### config.mk
export PLATFORM = asap7
export DESIGN_NAME = alu_issue_ctrl
export DESIGN_NICKNAME = d
export VERILOG_FILES = /design/src/rtl/alu_pkg.sv /design/src/rtl/alu_settle_cnt.sv /design/src/rtl/alu_issue_ctrl.sv
export SDC_FILE = /design/constraint.sdc
export NUM_CORES = 1
export LEC_CHECK = 0
export ABC_AREA = 0
export BUFFER_PORTS_ARGS = -buffer_cell BUFx2_ASAP7_75t_R
export CAP_MARGIN = 20
export CORE_ASPECT_RATIO = 0.7
export CORE_UTILIZATION = 40
export CORNER = TC
export CTS_BUF_LIST = BUFx4_ASAP7_75t_R
export CTS_CLUSTER_DIAMETER = 5
export DETAILED_ROUTE_END_ITERATION = 8
export PLACE_DENSITY = 0.7
export REMOVE_ABC_BUFFERS = 1
export SLEW_MARGIN = 20
export SYNTH_ARGS = -nofsm -noshare
export SYNTH_HDL_FRONTEND = slang
export SYNTH_SLANG_ARGS = --single-unit
### constraint.sdc
# times in ps, capacitances in fF
create_clock -name clk -period 335 [get_ports clk]
set_input_delay 0 -clock clk [delete_from_list [all_inputs] [get_ports clk]]
set_output_delay 0 -clock clk [all_outputs]
set_load 2 [all_outputs]
### src/rtl/alu_pkg.sv
// Shared types and constants for the ALU issue controller.
// Opcode encodings, FSM states and the default settle time.
package alu_pkg;

    localparam logic [2:0] OP_ADD = 3'b000;
    localparam logic [2:0] OP_OR  = 3'b001;
    localparam logic [2:0] OP_AND = 3'b010;
    localparam logic [2:0] OP_SUB = 3'b011;
    localparam logic [2:0] OP_SLT = 3'b100;

    localparam int SETTLE_CYCLES_DEF = 4;
    localparam int CNT_W = 8;

    typedef enum logic [1:0] {
        IDLE   = 2'd0,
        SETTLE = 2'd1,
        HOLD   = 2'd2
    } state_t;

    function automatic logic op_illegal(input logic [2:0] op);
        return op > OP_SLT;
    endfunction

endpackage

### src/rtl/alu_settle_cnt.sv
// Loadable down-counter with zero flag; holds at zero until reloaded.
module alu_settle_cnt
    import alu_pkg::*;
(
    input  logic             clk,
    input  logic             rst,
    input  logic             load,
    input  logic             dec,
    input  logic [CNT_W-1:0] load_val,
    output logic [CNT_W-1:0] cnt,
    output logic             zero
);

    always_ff @(posedge clk) begin
        if (rst) begin
            cnt <= '0;
        end else if (load) begin
            cnt <= load_val;
        end else if (dec && cnt != '0) begin
            cnt <= cnt - 1'b1;
        end
    end

    assign zero = (cnt == '0);

endmodule

### src/rtl/alu_issue_ctrl.sv
// Issue/settle/hold sequencer wrapped around an external ALU datapath.
// Optional macro ALU_ILLEGAL_OP_CHECK_EN: reserved opcodes answer with rsp_err.
module alu_issue_ctrl
    import alu_pkg::*;
#(
    parameter int SETTLE_CYCLES = SETTLE_CYCLES_DEF
) (
    input  logic        clk,
    input  logic        rst,
    input  logic        req_valid,
    output logic        req_ready,
    input  logic [31:0] req_x,
    input  logic [31:0] req_y,
    input  logic [2:0]  req_op,
    output logic [31:0] alu_x,
    output logic [31:0] alu_y,
    output logic [2:0]  alu_op,
    input  logic [31:0] alu_f,
    input  logic        alu_overflow,
    input  logic        alu_zero,
    output logic        rsp_valid,
    input  logic        rsp_ready,
    output logic [31:0] rsp_f,
    output logic        rsp_overflow,
    output logic        rsp_zero,
    output logic        rsp_err
);

    localparam logic [CNT_W-1:0] LOAD = CNT_W'(SETTLE_CYCLES - 1);

    state_t           state;
    state_t           state_nxt;
    logic             accept;
    logic             cap;
    logic             ill;
    logic             err_pend;
    logic             cnt_zero;
    logic [CNT_W-1:0] cnt;
    logic [CNT_W-1:0] load_val;

    assign req_ready = (state == IDLE) || (state == HOLD && rsp_ready);
    assign accept    = req_valid && req_ready;
    assign rsp_valid = (state == HOLD);

`ifdef ALU_ILLEGAL_OP_CHECK_EN
    assign ill = op_illegal(req_op);

    // Error ops take a single settle cycle and ignore the datapath result.
    always_ff @(posedge clk) begin
        if (rst) begin
            err_pend <= 1'b0;
            rsp_err  <= 1'b0;
        end else begin
            if (accept) err_pend <= ill;
            if (cap)    rsp_err  <= err_pend;
        end
    end
`else
    assign ill      = 1'b0;
    assign err_pend = 1'b0;
    assign rsp_err  = 1'b0;
`endif

    assign load_val = ill ? '0 : LOAD;

    alu_settle_cnt u_cnt (
        .clk      (clk),
        .rst      (rst),
        .load     (accept),
        .dec      (state == SETTLE),
        .load_val (load_val),
        .cnt      (cnt),
        .zero     (cnt_zero)
    );

    always_ff @(posedge clk) begin
        if (rst) begin
            state <= IDLE;
        end else begin
            state <= state_nxt;
        end
    end

    always_comb begin
        state_nxt = state;
        cap       = 1'b0;
        unique case (state)
            IDLE: begin
                if (accept) state_nxt = SETTLE;
            end
            SETTLE: begin
                if (cnt_zero) begin
                    cap       = 1'b1;
                    state_nxt = HOLD;
                end
            end
            HOLD: begin
                if (accept) begin
                    state_nxt = SETTLE;
                end else if (rsp_ready) begin
                    state_nxt = IDLE;
                end
            end
            default: state_nxt = IDLE;
        endcase
    end

    always_ff @(posedge clk) begin
        if (rst) begin
            alu_x        <= '0;
            alu_y        <= '0;
            alu_op       <= OP_ADD;
            rsp_f        <= '0;
            rsp_overflow <= 1'b0;
            rsp_zero     <= 1'b0;
        end else begin
            if (accept) begin
                alu_x  <= req_x;
                alu_y  <= req_y;
                alu_op <= req_op;
            end
            if (cap) begin
                rsp_f        <= err_pend ? '0 : alu_f;
                rsp_overflow <= alu_overflow && !err_pend;
                rsp_zero     <= alu_zero || err_pend;
            end
        end
    end

endmodule

==> results.toml <==
[outcome]
status = "complete, no violations"

[floorplanning]
start_util = 0.409
rows = 39
core_area_um2 = 161
die_area_um2 = 221
ios = 209
die_y_um = 12.7
fp.dieW_um = 17.3

[sta]
hold_violations = 0
whs_ps = 5.59
layout_min_cycle_time_ps = 328
clock_skew_ps = 5.06
finalCritPeriodShare = 0.980
setup_viol = 0
final_max_slew_viol_count = 0
setup_ws_ps = 6.60
worst_pin_slew_ps = 157
relSlewSlack = 0.510
fmax_mhz = 3050

[route]
vias = 6476
vias_per_cell = 5.97
m4WireLength_um = 185
drt-total-wl_mm = 1.87
wl_m3_um = 910
drt-m2-wl_um = 666
drc = 0
firstDrtPassIters = 4
drt_iter0_drc = 96
wl_per_cell_um = 1.72
antenna_left = 0

[cells_and_area]
n_fill_cell = 773
ff_latch_area_um2 = 32.4
fin_nets = 1106
syn_to_final_growth_pct = 59.8
multi_input_area_um2 = 25.3
final_layout_size_suffix_gt1_frac = 0.722
n_antenna_cell = 0

[logic_synthesis]
syn_area_um2 = 65.8
synth-seq-area-share = 0.492
synth_seq_cells = 111
netlist_top_cells_area = "DFFHQNx1, OA211x2, OR2x2, INVx1, AO21x1"
yosys.cell_count.top_type = "DFFHQNx1"
yosysUniqueCellTypes = 26
syn_inst = 505
yosysTopAreaCell = "DFFHQNx1"
yosysWarnings = 1
ys.flop_type = "DFFHQNx1"
synthArstFlopShare = 0
avgSynthCellArea_um2 = 0.130
synthTopCellsByCount = "DFFHQNx1, INVx1, OA211x2, OR2x2, AO21x1"
synth_top_area_share = 0.492

[clock_tree]
clk_latency_ps = 68
cts_sinks = 111
clock_tree.buffer_depth = 2
numCtsBuffers = 9
htreeDepth = 3
clk_pin_slew_ps = 33
cts_tree = "done"
clock-root-buffer = "BUFx4"

[worst_setup_path]
reg2reg_depth = 5
critPathRequiredTime_ps = 403
r2r-start = "u_cnt.cnt[5]"
startpoint_type = "flip-flop"
timing.rr.end = "rsp_f[21]"
cp-end-kind = "flip-flop"
crit_chain = "AND4x2, AND5x2, NAND2x2, OA211x2, BUFx2"
max_stage_delay_ps = 72
cp.arrival_ps = 397
slowest_stage = "DFFHQNx1"
crit_path_max_fanout = 35
path_class = "reg -> reg"
rrSetupSlack_ps = 7

[grt]
grt_pass1_wl_mm = 2.66
grt_overflow_total = 0
grt_max_degree = 71
grt_pass1_vias = 5774
grt_util_all_layers = 0.0912

[pwr]
p_sw_mw = 0.310
pwr_density_cell_nw_per_um2 = 9970
p_int_mw = 0.737
pwr-share-clk = 0.198
peakVddDrop_mv = 4.23
switching_share = 0.296
seqPwrFrac = 0.448
power_frac_comb = 0.354
cellLeakagePower_nw = 98.2

[worst_hold_path]
min_to = "state[1]"
whs_path_depth = 6
min_path_type = "in -> reg"
min_from = "rsp_ready"

[placement]
post-place-ws_ps = 37.7
io_buffers = 207
gp_congestion = 0.552
hpwl_mm = 1.11

[run]
maxCapViolations = 0
placed cells by master (no fill, tap or decap), types with 2 or more instances in the layout:
master	Yosys	routed
INVx5	0	2
NOR2x1	2	2
AO21x1	35	35
OR2x2	67	67
AND4x1	3	3
NAND2x1	2	2
OA21x2	5	5
INVx6	0	2
BUFx3	14	3
BUFx6f	3	2
AOI21x1	6	6
BUFx2	22	519
AND2x2	6	6
OR3x1	4	4
DFFHQNx1	111	111
OA211x2	102	102
AND3x1	4	4
INVx1	109	108
BUFx4	0	10
metrics by stage:
step / setup TNS, ps / power (mW) / std cells / instance area [um2] / util
3_3_place_gp: 0 / 0.766 / 756 / 80.4 / 0.500
6_report: 0 / 1.05 / 1084 / 105 / 0.653
3_5_place_dp: 0 / 0.769 / 756 / 80.4 / 0.500
5_1_grt: -6.61 / 1.08 / 1084 / 105 / 0.653
4_1_cts: 0 / 1.00 / 927 / 93.6 / 0.582
2_1_floorplan: -964 / 0.681 / 466 / 62.5 / -
area by class of cell:
class / count / area share
well taps: 78 / 0.0216
multi-input cells: 245 / 0.241
tie cells: 1 / 0.000416
clock buffers: 10 / 0.00971
inverters: 109 / 0.0455
clock inverters: 6 / 0.00833
flip-flops and latches: 111 / 0.308
repair buffers: 524 / 0.365
kinds of logic after synthesis:
logic type | Yosys count | share of synthesized area
other | 1 | 0.000665
DFF | 111 | 0.492
and+or+nand+nor | 94 | 0.132
buffers and inverters | 148 | 0.122
AOI/OAI and AO/OA | 151 | 0.253
power groups by stage:
stage | Sequential [mW] | Combinational [mW] | Clock, mW
CTS | 0.469 | 0.324 | 0.211
detailed placement | 0.486 | 0.283 | 0
floorplan | 0.484 | 0.196 | 0
global placement | 0.486 | 0.280 | 0
finish | 0.469 | 0.370 | 0.208
global route | 0.471 | 0.387 | 0.221
state kept, by name (all words and copies together), names as in the netlist:
register	cells
rsp_zero	1
alu_x	32
rsp_overflow	1
alu_y	32
rsp_f	32
alu_op	3
state	2
u_cnt.cnt	8
worst max-delay path by stage:
stage,from,to,slack [ps],cells past startpoint
after floorplan,state[1],u_cnt.cnt[0],-21,4
after global placement,u_cnt.cnt[5],rsp_f[1],42,4
after detailed placement,u_cnt.cnt[5],rsp_f[13],38,4
after CTS,u_cnt.cnt[5],rsp_f[8],17,5
after global routing,u_cnt.cnt[5],rsp_f[21],-2,5
final,u_cnt.cnt[5],rsp_f[21],7,5
worst max-delay path, delay by kind of cell (launching register included):
family	cells	cell delay [ps]
simple gates	3	167
compound gates	1	55
buf+inv	1	20
flops	1	72
routing by layer:
metal | vias up | share of wire | track usage
M6 | 0 | 0 | 0
M5 | 0 | 0.056 | 0.0346
M2 | 3264 | 0.36 | 0.192
M1 | 2640 | - | -
M3 | 431 | 0.49 | 0.179
M7 | - | 0 | 0
M4 | 141 | 0.099 | 0.0426
repair_timing:
item,CTS,global route
hold buffers,155,157
gates resized for setup,0,0
setup buffers,0,0
endpoints found under the hold margin,111,53
No activity file was read; power rests on OpenSTA's default activity.
